### src/rtl/pipe_stage_reg.sv
// -----------------------------------------------------------------------------
// pipe_stage_reg
//
// Inter-stage pipeline register (EX/MEM, MEM/WB) with a valid/ready handshake.
// It carries a data payload and a control field. The control field is cleared
// on flush, and out_ctrl reads zero whenever no entry is presented, so a bubble
// never drives a register write or a memory strobe. The stage also keeps a
// saturating count of back-pressure cycles.
//
// Build option:
//   SKID_BUFFER_EN  defined   -> two-entry skid buffer with a registered
//                                in_ready. Gives full throughput under
//                                single-cycle stalls with no combinational
//                                ready path.
//                   undefined -> single entry, in_ready = !out_valid || out_ready.
//
// Parameters:
//   DATA_W  payload width (held, cleared only by reset)
//   CTRL_W  control width (cleared by reset and flush)
//   CNT_W   stall counter width
//
// Ports:
//   clk          rising-edge clock
//   reset        asynchronous active-low reset
//   flush        synchronous flush; drops every held entry at this edge
//   in_valid     upstream entry present
//   in_ready     stage accepts this cycle
//   in_data      upstream payload
//   in_ctrl      upstream control
//   out_valid    entry presented downstream
//   out_ready    downstream accepts
//   out_data     held payload
//   out_ctrl     held control, forced to 0 when out_valid is 0
//   stall_count  saturating count of cycles with out_valid && !out_ready
// -----------------------------------------------------------------------------
module pipe_stage_reg #(
  parameter int DATA_W = 64,
  parameter int CTRL_W = 12,
  parameter int CNT_W  = 16
) (
  input  logic              clk,
  input  logic              reset,
  input  logic              flush,
  input  logic              in_valid,
  output logic              in_ready,
  input  logic [DATA_W-1:0] in_data,
  input  logic [CTRL_W-1:0] in_ctrl,
  output logic              out_valid,
  input  logic              out_ready,
  output logic [DATA_W-1:0] out_data,
  output logic [CTRL_W-1:0] out_ctrl,
  output logic [CNT_W-1:0]  stall_count
);

  logic [DATA_W-1:0] main_data_q;
  logic [CTRL_W-1:0] main_ctrl_q;
  logic [CNT_W-1:0]  stall_q;

`ifdef SKID_BUFFER_EN
  typedef enum logic [1:0] {
    ST_EMPTY = 2'd0,
    ST_FULL  = 2'd1,
    ST_SKID  = 2'd2
  } state_t;

  state_t            state_q, state_d;
  logic              in_ready_q;
  logic              main_load, main_from_skid, skid_load;
  logic [DATA_W-1:0] skid_data_q;
  logic [CTRL_W-1:0] skid_ctrl_q;

  // NOTE: sequential state uses non-blocking (<=) assignments only, so every
  // register samples the pre-edge values regardless of statement order.
  always_ff @(posedge clk or negedge reset) begin
    if (!reset) begin
      state_q    <= ST_EMPTY;
      in_ready_q <= 1'b1;
    end else begin
      state_q    <= state_d;
      // Ready is derived from the next state, so it is a clean flop output.
      in_ready_q <= (state_d != ST_SKID);
    end
  end

  // NOTE: every signal driven here gets a default first, so no path through
  // the case can leave one unassigned and infer a latch.
  always_comb begin
    state_d        = state_q;
    main_load      = 1'b0;
    main_from_skid = 1'b0;
    skid_load      = 1'b0;
    if (flush) begin
      state_d = ST_EMPTY;
    end else begin
      case (state_q)
        ST_EMPTY: begin
          if (in_valid) begin
            main_load = 1'b1;
            state_d   = ST_FULL;
          end
        end
        ST_FULL: begin
          if (out_ready) begin
            if (in_valid) main_load = 1'b1;
            else          state_d   = ST_EMPTY;
          end else if (in_valid) begin
            // Downstream stalled while upstream still believed we were ready.
            skid_load = 1'b1;
            state_d   = ST_SKID;
          end
        end
        ST_SKID: begin
          if (out_ready) begin
            main_from_skid = 1'b1;
            state_d        = ST_FULL;
          end
        end
        default: state_d = ST_EMPTY;
      endcase
    end
  end

  // NOTE: the payload registers are reset even though they are pure storage,
  // because out_data must read zero while reset is held.
  always_ff @(posedge clk or negedge reset) begin
    if (!reset) begin
      main_data_q <= '0;
      main_ctrl_q <= '0;
      skid_data_q <= '0;
      skid_ctrl_q <= '0;
    end else if (flush) begin
      // Payload is deliberately left alone; only control is scrubbed.
      main_ctrl_q <= '0;
      skid_ctrl_q <= '0;
    end else begin
      if (main_load) begin
        main_data_q <= in_data;
        main_ctrl_q <= in_ctrl;
      end else if (main_from_skid) begin
        main_data_q <= skid_data_q;
        main_ctrl_q <= skid_ctrl_q;
      end
      if (skid_load) begin
        skid_data_q <= in_data;
        skid_ctrl_q <= in_ctrl;
      end
    end
  end

  assign in_ready  = in_ready_q;
  assign out_valid = (state_q != ST_EMPTY);
`else
  logic valid_q;
  logic load;

  // Combinational ready: a full stage can still accept when downstream drains.
  assign in_ready = !valid_q || out_ready;
  assign load     = in_valid && in_ready;

  always_ff @(posedge clk or negedge reset) begin
    if (!reset) begin
      valid_q     <= 1'b0;
      main_data_q <= '0;
      main_ctrl_q <= '0;
    end else if (flush) begin
      valid_q     <= 1'b0;
      main_ctrl_q <= '0;
    end else if (load) begin
      valid_q     <= 1'b1;
      main_data_q <= in_data;
      main_ctrl_q <= in_ctrl;
    end else if (out_ready) begin
      valid_q <= 1'b0;
    end
  end

  assign out_valid = valid_q;
`endif

  // Back-pressure counter; flush does not disturb it.
  always_ff @(posedge clk or negedge reset) begin
    if (!reset) begin
      stall_q <= '0;
    end else if (out_valid && !out_ready && (stall_q != '1)) begin
      stall_q <= stall_q + {{(CNT_W-1){1'b0}}, 1'b1};
    end
  end

  assign out_data    = main_data_q;
  assign out_ctrl    = out_valid ? main_ctrl_q : '0;
  assign stall_count = stall_q;

endmodule

### config.mk
export PLATFORM = ihp-sg13g2
export DESIGN_NAME = pipe_stage_reg
export DESIGN_NICKNAME = d
export VERILOG_FILES = /design/src/rtl/pipe_stage_reg.sv
export SDC_FILE = /design/constraint.sdc
export NUM_CORES = 1
export LEC_CHECK = 0
export ABC_AREA = 1
export BUFFER_PORTS_ARGS = -buffer_cell sg13g2_buf_4
export CAP_MARGIN = 15
export CORE_MARGIN = 24
export CORE_UTILIZATION = 53
export DETAILED_ROUTE_END_ITERATION = 6
export PLACE_DENSITY = 0.88
export SLEW_MARGIN = 20
export SYNTH_ARGS = -nofsm -noshare
export SYNTH_HDL_FRONTEND = slang
export SYNTH_SLANG_ARGS = --single-unit
### constraint.sdc
create_clock -name clk -period 3.9 [get_ports clk]
set_input_delay 0.195 -clock clk [delete_from_list [all_inputs] [get_ports clk]]
set_output_delay 0.195 -clock clk [all_outputs]
set_load 0.01 [all_outputs]
==> results.md, run 1 <==
Outcome:
- The run finished, with violations left.
- The final reports fail on max-fanout violations.

Pwr:
- The static leakage is 259.9 nW.
- Of the total power, combinational logic draws 0.160.
- The worst-case IR drop observed on VDD is 2789 µV.
- The internal power of the cells totals 2.000 mW.
- Of the total power, registers draw 0.620.
- Of the total power, the clock network draws 0.220.
- In this run the power density over the cells is 239.2 nW/µm².
- Of the total power, the share spent switching nets is 0.1771.
- The total power draw is 2.431 mW.
- The analysis attributes to net switching a power of 430.5 µW.

Die:
- The initial core utilization is 0.5600.
- In this run the core area contains 29 standard-cell rows.
- 175 I/O pins were placed.
- The number of tap instances is 0.
- The overall die width is 163.8 µm.
- The die covers 26820 µm².
- The placeable core region is 12680 µm².
- The die is 163.8 µm tall.

Timing:
- The number of hold-slack violations in the final timing report is 0.
- The smallest hold slack is 28.59 ps.
- Dividing the final minimum period by the clock period gives 0.5665.
- The upper clock frequency limit is 0.4526 GHz.
- The number of max-slew violations in the final report is 0.
- Setup repair after global routing left no endpoint under its margin.
- The final critical-path required period is 2209 ps.
- On the final layout, the worst clock skew is 6.859 ps.
- Measured against its own limit, the worst slew margin works out to 0.8815.
- Setup total negative slack on the finished layout was measured at 0 ps.
- The slew at the pin with the worst max-slew slack is 297.1 ps.
- The final setup violation count is 0.
- After layout, the worst setup slack is 1691 ps.
- The max-fanout violation count is 1.

Routing:
- The average wire per cell in the routed design is 32.91 µm.
- The number of remaining DRC errors is 0.
- Before antenna repair, the detailed router went through 4 iterations.
- Using the TritonRoute via totals, the vias-per-cell ratio works out to 5.732.
- The first routing iteration left 277 violations.
- The total number of vias is 3078.
- The post-detailed-route count of antenna-violating nets is 0.
- After detailed routing, the total wire length is 17.68 mm.

Placed design:
- The total cell area at the placement stage is 9720 µm².
- The post-place setup slack is 1734 ps.
- The number of placed instances, taps included, is 515.
- The number of buffers inserted by port buffering is 174.
- The total half-perimeter wirelength after legalization and detailed placement is 14.63 mm.
- Routability-driven placement finished with a final weighted congestion of 0.5618.

Final layout:
- The filler-free cell count of the finished design is 537.
- The commonest non-fill, non-tap cell in the layout is sg13g2_buf_4.
- The signed area change from the synthesized netlist to the final layout is 43.08%.
- The library cells used most frequently in the layout, excluding fill and tap cells, are 175 x sg13g2_buf_4, 93 x sg13g2_dfrbpq_1, 64 x sg13g2_mux2_1.
- The number of diodes added for antenna fixing is 0.
- The utilization after layout is 0.8013.
- In the final layout, the share of cells above drive strength 1 is 0.3650.
- The finished cells cover 10160 µm².
- At the end of the flow, the number of nets in the layout was 617.

CTS:
- The CTS tree is done.
- For the worst-skew pair, the clock arrives at the later sink with an insertion delay of 330 ps.
- The clock net sink count is 93.
- The maximum number of buffers from clock root to sink is 2.
- The CTS root buffer is sg13g2_buf_4.
- Clock-pin slew was measured on the worst setup and hold paths at 40 ps.
- Counting the buffers created by CTS gives 17.
- The total number of H-tree levels is 4.
- The total setup buffers inserted after CTS is 0.

Synth:
- Of the post-synthesis cell area, the dominant cell type holds 0.6415.
- The synthesized cell area is 7102 µm².
- The synthesized design contains 93 register bits.
- Synthesis handed over a netlist of 324 instances.
- The sequential fraction of the synthesis area is 0.6415.
- The synthesized area divided by synthesized cell count is 21.92 µm².
- When the netlist entered floorplanning its net count stood at 405.
- After synthesis, the netlist uses 18 different library cells.
- After synthesis, the cell types taking the most area are sg13g2_dfrbpq_1 64%, sg13g2_mux2_1 16%, sg13g2_nand2_1 4.2%.
- For this run, the number of Yosys warnings is 1.
- The largest area contributor in the netlist is sg13g2_dfrbpq_1.

Global routing:
- The total overflow left after global routing is 0.
- Across every metal layer, demand over resource in global routing totals 0.08835.
- The number of antenna violations at the first check in global routing is 0.
- The global-route wire length before repair is 25.32 mm.
- The via count of the first global-routing pass is 3254.
- Entering global routing, the biggest net connects 17 pins.

Setup path:
- The element type at the critical path end is a flop.
- The largest fanout on the critical path is 8.
- The kind of critical path is reg2reg.
- The worst setup path is launched from a flop.
- The required time at the endpoint of the critical path is 4110 ps.
- Data arrives at the worst endpoint at 2420 ps.

Worst hold path:
- The tightest min-delay check is of the in2reg type.

Run:
- Across the run, the number of max-cap violations was 0.
-- metal layers --
metal	share of wire	wire length (µm)	global-route usage	vias up
Metal4	0.037	653	0.0005092	2
Metal5	0.0010	18	0	-
Metal2	0.58	10270	0.2478	1407
Metal1	-	-	-	1573
Metal3	0.38	6731	0.1201	96
-- cell usage after synthesis --
library cell and count:
sg13g2_xnor2_1 5, sg13g2_a21oi_1 4, sg13g2_nand2_2 2, sg13g2_nand4_1 2
sg13g2_buf_1 12, sg13g2_mux2_1 64, sg13g2_nand2b_1 1, sg13g2_buf_4 2
sg13g2_nor2_1 5, sg13g2_nor2b_1 5, sg13g2_nor3_2 3, sg13g2_xor2_1 3
sg13g2_inv_1 34, sg13g2_dfrbpq_1 93, sg13g2_buf_8 1, sg13g2_nand3_1 32
sg13g2_nand2_1 41, sg13g2_o21ai_1 15
-- power by group through the flow --
| stage | clock network, mW | registers (mW) | logic [mW] |
|---|---|---|---|
| 5_1_grt | 0.580 | 1.52 | 0.417 |
| 6_report | 0.535 | 1.51 | 0.389 |
| 4_1_cts | 0.545 | 1.51 | 0.394 |
| 2_1_floorplan | 0 | 1.53 | 0.113 |
| 3_3_place_gp | 0 | 1.51 | 0.379 |
| 3_5_place_dp | 0 | 1.52 | 0.390 |
-- cell families after synthesis --
group	after synthesis	share of synthesized area
mux	64	0.1635
flops	93	0.6415
simple gates	91	0.1086
compound gates	19	0.02427
buf+inv	49	0.04573
xor+xnor	8	0.01635
-- final cells by class --
cell class	count	area, µm²
Sequential cell	93	4556
Timing Repair Buffer	208	2791
Fill cell	443	2520
Multi-Input combinational cell	182	2221
Clock buffer	17	391.9
Inverter	34	185.1
Clock inverter	3	16.33
-- repair_timing --
action,4_1_cts,5_1_grt
resized for setup,0,0
hold endpoints to repair,1,1
hold buffers,1,1
-- worst paths after layout --
check                                      startpoint                         end  slack, ps  depth (start not counted)
min reg2reg                main_ctrl_q[6]$_DFFE_PN0P_  main_ctrl_q[6]$_DFFE_PN0P_        300                          2
max reg2reg                stall_count[0]$_DFFE_PN0P_  stall_count[8]$_DFFE_PN0P_       1690                         10
min                                        in_ctrl[5]  main_ctrl_q[5]$_DFFE_PN0P_         30                          3
max                        stall_count[0]$_DFFE_PN0P_  stall_count[8]$_DFFE_PN0P_       1690                         10
min in group asynchronous                       reset    out_data[27]$_DFFE_PN0P_         60                          1
max in group asynchronous                       reset    out_data[50]$_DFFE_PN0P_       2850                          5
-- flip-flops by register name, indices dropped and copies added (netlist names) --
signal,flops
stall_count,16
main_ctrl_q,12
out_valid,1
out_data,64
-- worst max-delay path, stage by stage, from the launching register on --
cell             delay [ps]
sg13g2_dfrbpq_1         240
sg13g2_nand2_2          100
sg13g2_nor3_2           180
sg13g2_nand4_1          280
sg13g2_nor3_2           220
sg13g2_nand4_1          270
sg13g2_nor3_2           160
sg13g2_nand3_1          300
sg13g2_buf_1            200
sg13g2_nand3_1           60
sg13g2_nand2_1           60
(Power assumes the default switching activity.)
==> run 2: changes to the inputs <==
--- a/config.mk
+++ b/config.mk
@@ -9,9 +9,9 @@
 export BUFFER_PORTS_ARGS = -buffer_cell sg13g2_buf_4
 export CAP_MARGIN = 15
 export CORE_MARGIN = 24
-export CORE_UTILIZATION = 53
+export CORE_UTILIZATION = 49
 export DETAILED_ROUTE_END_ITERATION = 6
-export PLACE_DENSITY = 0.88
+export PLACE_DENSITY = 0.82
 export SLEW_MARGIN = 20
 export SYNTH_ARGS = -nofsm -noshare
 export SYNTH_HDL_FRONTEND = slang
==> constraint.sdc (replaced) <==
create_clock -name clk -period 2.05 [get_ports clk]
set_input_delay 0.1025 -clock clk [delete_from_list [all_inputs] [get_ports clk]]
set_output_delay 0.1025 -clock clk [all_outputs]
set_load 0.01 [all_outputs]
==> results.md, run 2 (synthesis gave the netlist of run 1 again) <==
Final layout:
- The flip-flop count of the largest register, all copies and words added is 64.
- The library cells used most frequently in the layout, excluding fill and tap cells, are 175 x sg13g2_buf_4, 93 x sg13g2_dfrbpq_1, 79 x sg13g2_dlygate4sd3_1.
- The library cell used most frequently in the layout, excluding fill and tap cells, is sg13g2_buf_4.
- Once layout is complete, the utilization of the core stands at 0.8159.
- The repair_antennas step left the layout with diodes totalling 0.
- The signed area change from the synthesized netlist to the final layout is 61.55%.
- The ratio of cells with drive above 1 in the final layout is 0.3188.
- The net count of the finished layout is 701.

Timing:
- The smallest hold slack is 113.3 ps.
- For the pin with the worst max-slew slack, the measured transition is 359.9 ps.
- Setup violations remaining at the end of the flow were counted as 0.
- The number of max-slew violations in the final report is 0.
- The worst path setup slack after routing is 179.4 ps.
- The max-fanout violation count is 1.
- The number of hold-slack violations in the final timing report is 0.
- The part of the cycle the worst path needs is 0.9125.
- The headroom to the max-slew limit is 0.8564.
- The clock tree skew after final layout is 3.160 ps.
- The worst path in the final design needs a cycle of 1871 ps, including I/O delays and setup.
- Static timing analysis puts the maximum clock frequency at 0.5346 GHz.

Placed design:
- At the end of routability-driven placement, the weighted congestion stood at 0.5773.
- After legalization and detailed placement, the total HPWL measured 14.03 mm.
- In this run the tool buffered the top-level ports with 174 buffer cells.
- The post-place setup slack is 114.2 ps.

Setup path:
- The launching element type of the critical path is a flop.
- The critical path in this run is classified as reg2reg.
- The arrival time of data at the critical path endpoint is 2080 ps.
- At the worst endpoint, the required time is 2260 ps.
- In this run the worst path has a maximum fanout of 8.
- The element type at the critical path end is a flop.

Die:
- The number of tap instances is 0.
- The overall die width is 168.4 µm.
- The die covers 28350 µm².
- The row count is 31.
- The initial core utilization is 0.5050.
- From bottom edge to top edge, the die measures 168.4 µm.
- For this design the top-level I/O count stands at 175.
- The placeable core region is 14060 µm².

CTS:
- Clock tree synthesis selected as its root buffer the cell sg13g2_buf_4.
- The total number of H-tree levels is 4.
- The clock transition at the registers of the reported paths is 30 ps.
- The maximum number of buffers from clock root to sink is 2.
- For this design, the sink count on the clock tree is 93.
- At the later pin of the worst-skew pair, clock insertion delay measures 330 ps.
- TritonCTS built the clock tree.
- The clock buffer count from CTS is 17.

Routing:
- Summed over all layers, the routed wires come to 20.49 mm.
- The total number of vias is 3465.
- The number of DRC markers after the initial detailed-route iteration is 175.
- The average wire per cell in the routed design is 32.99 µm.
- The first detailed-routing pass ran for 4 iterations.
- The mean number of vias per cell is 5.580.
- The post-detailed-route count of antenna-violating nets is 0.
- The number of remaining DRC errors is 0.

Global routing:
- Global routing finished with a remaining overflow of 0.
- The total routing resource utilization after global routing is 0.09750.
- The pin count of the biggest net entering global routing is 17.
- The via count of the first global-routing pass is 3704.
- The first global-routing pass estimated 29.89 mm of wire.
- The number of antenna violations at the first check in global routing came to 0.

Pwr:
- The static leakage is 292.0 nW.
- The worst voltage drop across the vdd grid is 7388 µV.
- The power density over the cells is 415.7 nW/µm².

Outcome:
- The final reports fail on max-fanout violations.
- The run finished, with violations left.

Run:
- The reported max-cap violation count is 0.

Worst hold path:
- The tightest min-delay check is of the in2reg type.
==> run 2: timing repair <==
action | in CTS | in global routing
hold buffers | 79 | 0
endpoints found under the hold margin | 80 | 0
setup buffers | 0 | 3
gates resized for setup | 0 | 1
setup endpoints to repair | 0 | 13
==> run 2: worst paths after layout <==
check / endpoint / cells past startpoint / startpoint / slack (ps)
max reg2reg: stall_count[1]$_DFFE_PN0P_ / 11 / stall_count[0]$_DFFE_PN0P_ / 180
min in group asynchronous: out_data[35]$_DFFE_PN0P_ / 2 / reset / 360
min reg2reg: main_ctrl_q[1]$_DFFE_PN0P_ / 2 / main_ctrl_q[1]$_DFFE_PN0P_ / 310
min: stall_count[15]$_DFFE_PN0P_ / 4 / out_ready / 110
max: stall_count[1]$_DFFE_PN0P_ / 11 / stall_count[0]$_DFFE_PN0P_ / 180
max in group asynchronous: out_data[63]$_DFFE_PN0P_ / 5 / reset / 1030
==> run 2: cell type report <==
type / instances / area [µm²]
sequential: 93 / 4556
clock inverter: 3 / 16.33
fill: 472 / 2589
inverter: 34 / 185.1
clock buffer: 17 / 391.9
timing repair buffer: 292 / 4102
multi-input combinational: 182 / 2221
==> run 2: layer usage <==
metal	vias up	routed length, µm	track usage
Metal4	0	808	0.003795
Metal3	93	7431	0.1261
Metal2	1629	12250	0.2783
Metal1	1743	-	-
Metal5	-	0	0
==> run 2: report_power, final <==
group | switching, mW | internal [mW] | total [mW]
clock network | 0.450 | 0.592 | 1.04
registers | 0.123 | 2.75 | 2.88
logic | 0.311 | 0.538 | 0.849
==> run 2: per-stage QoR <==
step	cells	power (mW)	setup TNS [ps]	area (µm²)
final	621	4.769	0	11470
after global routing	621	4.926	-76.07	11470
after CTS	618	4.739	0	11450
after detailed placement	519	3.622	0	9751
after global placement	519	3.604	0	9751
after floorplan	324	3.123	0	7102
==> run 2: worst max-delay path, stage by stage (launching register included) <==
cell,delay [ps]
sg13g2_dfrbpq_1,240
sg13g2_nand2_2,100
sg13g2_nor3_2,160
sg13g2_nand4_1,250
sg13g2_nor3_2,170
sg13g2_nand4_1,150
sg13g2_buf_1,130
sg13g2_nor3_2,120
sg13g2_nand3_1,130
sg13g2_buf_1,180
sg13g2_nand3_1,70
sg13g2_nand2_1,50
==> run 3: changes to the inputs <==
--- a/config.mk
+++ b/config.mk
@@ -9,9 +9,11 @@
 export BUFFER_PORTS_ARGS = -buffer_cell sg13g2_buf_4
 export CAP_MARGIN = 15
 export CORE_MARGIN = 24
-export CORE_UTILIZATION = 49
+export CORE_UTILIZATION = 50
+export CTS_BUF_LIST = sg13g2_buf_8
+export CTS_CLUSTER_DIAMETER = 60
 export DETAILED_ROUTE_END_ITERATION = 6
-export PLACE_DENSITY = 0.82
+export PLACE_DENSITY = 0.83
 export SLEW_MARGIN = 20
 export SYNTH_ARGS = -nofsm -noshare
 export SYNTH_HDL_FRONTEND = slang
==> results.md, run 3 (synthesis gave the netlist of run 1 again) <==
Timing:
- After routing, the total negative slack on setup checks comes to 0 ps.
- The upper clock frequency limit is 0.5491 GHz.
- Setup violations remaining at the end of the flow were counted as 0.
- The part of the cycle the worst path needs is 0.8884.
- The smallest hold slack is 45.09 ps.
- The headroom to the max-slew limit is 0.9000.
- For the final database, setup skew stands at 3.531 ps.
- Setup slack closes at 228.7 ps.
- The max-fanout violation count was 1.
- The slew at the pin with the worst max-slew slack is 250.6 ps.
- Subtracting the final worst setup slack from the clock period gives 1821 ps.
- The number of hold-slack violations in the final timing report is 0.
- Setup repair after global routing left no endpoint under its margin.
- The number of max-slew violations in the final report was 0.

Final layout:
- The library cell used most frequently in the layout, excluding fill and tap cells, is sg13g2_buf_4.
- The total area of multi-input combinational cells is 2221 µm².
- The total area of sequential cells is 4556 µm².
- Of the cells placed in the final design, the portion with a size suffix greater than 1 is 0.3764.
- The number of nets in the layout is 622.
- The library cells used most frequently in the layout, excluding fill and tap cells, are 175 x sg13g2_buf_4, 93 x sg13g2_dfrbpq_1, 64 x sg13g2_mux2_1.
- The flip-flop count of the largest register, all copies and words added is 64.
- The finished cells cover 10220 µm².
- The signed area change from the synthesized netlist to the final layout is 43.87%.
- The fill cell total of the finished layout is 544.
- The number of diodes added for antenna fixing is 0.

Global routing:
- The via count of the first global-routing pass is 3247.
- The total routing resource utilization after global routing is 0.08203.
- The number of antenna violations at the first check in global routing is 0.
- The global-route wire length before repair is 25.32 mm.
- The total grt overflow is 0.
- The pin count of the biggest net entering global routing is 17.

Die:
- The initial utilization of the core area, before any placement, comes to 0.5261.
- The number of top-level pins is 175.
- Tap insertion was completed with 0 tapcells.
- The floorplan step defined a die boundary enclosing 27950 µm².
- Row generation in the floorplan step produced 30 rows.
- The overall die width is 167.2 µm.
- The placeable core region is 13500 µm².
- The die extent in y is 167.2 µm.

Placed design:
- The post-place setup slack is 172.9 ps.
- The number of buffers inserted by port buffering is 174.
- The total cell area at the placement stage is 9752 µm².
- Summed over all nets, the half-perimeter wirelength after detailed placement is 14.45 mm.
- The weighted congestion at the end of routability-driven global placement is 0.5815.

CTS:
- TritonCTS built the clock tree.
- The clock insertion delay at the later pin of the skew report is 220 ps.
- The tree is rooted in a sg13g2_buf_8.
- The clock net sink count is 93.
- The clock transition at the registers of the reported paths is 30 ps.
- The H-tree was split into 4 levels.
- After clock tree synthesis, the repair step resized 0 gates.
- Counting along the longest clock path gives a buffer depth of 2.
- Counting the buffers created by CTS gives 17.

Worst hold path:
- The min-delay analysis places its worst path in the category in2reg.
- The hold path depth is 3.

Setup path:
- The endpoint identified for the worst register-to-register timing path is stall_count[1]$_DFFE_PN0P_.
- The kind of critical path is reg2reg.
- The startpoint of the most critical setup path is stall_count[0]$_DFFE_PN0P_.
- The setup slack of the worst register-to-register path is 230 ps.
- The arrival time of data at the critical path endpoint is 1930 ps.
- The worst setup path is captured at a flop.
- The required time at the endpoint of the critical path is 2150 ps.
- The start of the worst register-to-register path is stall_count[0]$_DFFE_PN0P_.
- STA classifies the critical path startpoint as a flop.
- Following the worst setup path forward leads to its endpoint at stall_count[1]$_DFFE_PN0P_.
- The largest fanout on the critical path is 8.
- For the worst flop-to-flop path, the logic depth is 12.

Pwr:
- After layout, the design draws a total of 4.637 mW.
- For this design the ratio of total power to cell area is 453.8 nW/µm².
- The static leakage is 298.4 nW.
- Across the VDD grid, the largest voltage drop is 7346 µV.

Routing:
- The total wirelength of the detailed-routed design is 17.06 mm.
- The wire length the detailed router placed on Metal2 is 9.757 mm.
- The number of remaining DRC errors is 0.
- The average wire per cell in the routed design is 31.47 µm.
- The pre-antenna-repair detailed-routing pass consisted of 4 iterations.
- The mean number of vias per cell is 5.649.
- For this block, the initial DRC count from the detailed router was 236.
- Wire segments on Metal4 add up to 272 µm in the final route.
- Once detail routing completed, the nets flagged for antenna violations numbered 0.
- Across all layers, the routed design uses 3062 vias.
- The routed wire length on Metal3 is 7.017 mm.
- In this run the top signal layer used is Metal5.

Run:
- The reported max-cap violation count is 0.

Outcome:
- The flow ran to the end, but the final reports show violations.
- The final reports fail on max-fanout violations.
==> run 3: through the flow <==
step,instances,util
2_1_floorplan,324,-
3_3_place_gp,517,0.7224
3_5_place_dp,517,0.7224
4_1_cts,537,0.7534
5_1_grt,542,0.7569
6_report,542,0.7569
==> run 3: critical path, stage by stage, from the launching register on <==
cell and delay [ps]:
sg13g2_dfrbpq_1 230, sg13g2_nand2_2 100, sg13g2_nor3_2 170, sg13g2_nand4_1 160
sg13g2_buf_2 120, sg13g2_nor3_2 80, sg13g2_nand4_1 160, sg13g2_nor2_1 130
sg13g2_nand3_1 150, sg13g2_nand2_2 120, sg13g2_buf_2 150, sg13g2_nand3_1 90
sg13g2_nand2_1 40
==> run 3: repair_timing <==
item	CTS	global route
endpoints found under the setup margin	0	8
hold buffers	0	1
hold endpoints to repair	0	1
setup buffers	0	4
==> run 3: per-layer routing <==
layer,global-route usage,vias to the layer above
Metal1,-,1586
Metal2,0.2188,1437
Metal3,0.1192,37
Metal4,0.001426,2
Metal5,0,-
==> run 3: layout make-up <==
class                           count  area share
Inverter                           34     0.01811
Clock buffer                       17     0.03925
Clock inverter                      3    0.001598
Sequential cell                    93      0.4459
Multi-Input combinational cell    182      0.2174
Timing Repair Buffer              213      0.2777
==> run 3: report_power, final <==
| group | internal, mW | switching (mW) |
|---|---|---|
| Clock | 0.608 | 0.422 |
| Sequential | 2.76 | 0.113 |
| Combinational | 0.460 | 0.278 |
==> run 3: how the worst min path moves through the flow <==
stage | startpoint | endpoint
2_1_floorplan | flush | out_valid$_DFFE_PN0P_
3_5_place_dp | flush | out_valid$_DFFE_PN0P_
5_1_grt | in_ctrl[11] | main_ctrl_q[11]$_DFFE_PN0P_
4_1_cts | flush | out_valid$_DFFE_PN0P_
6_report | in_ctrl[11] | main_ctrl_q[11]$_DFFE_PN0P_
3_3_place_gp | flush | out_valid$_DFFE_PN0P_
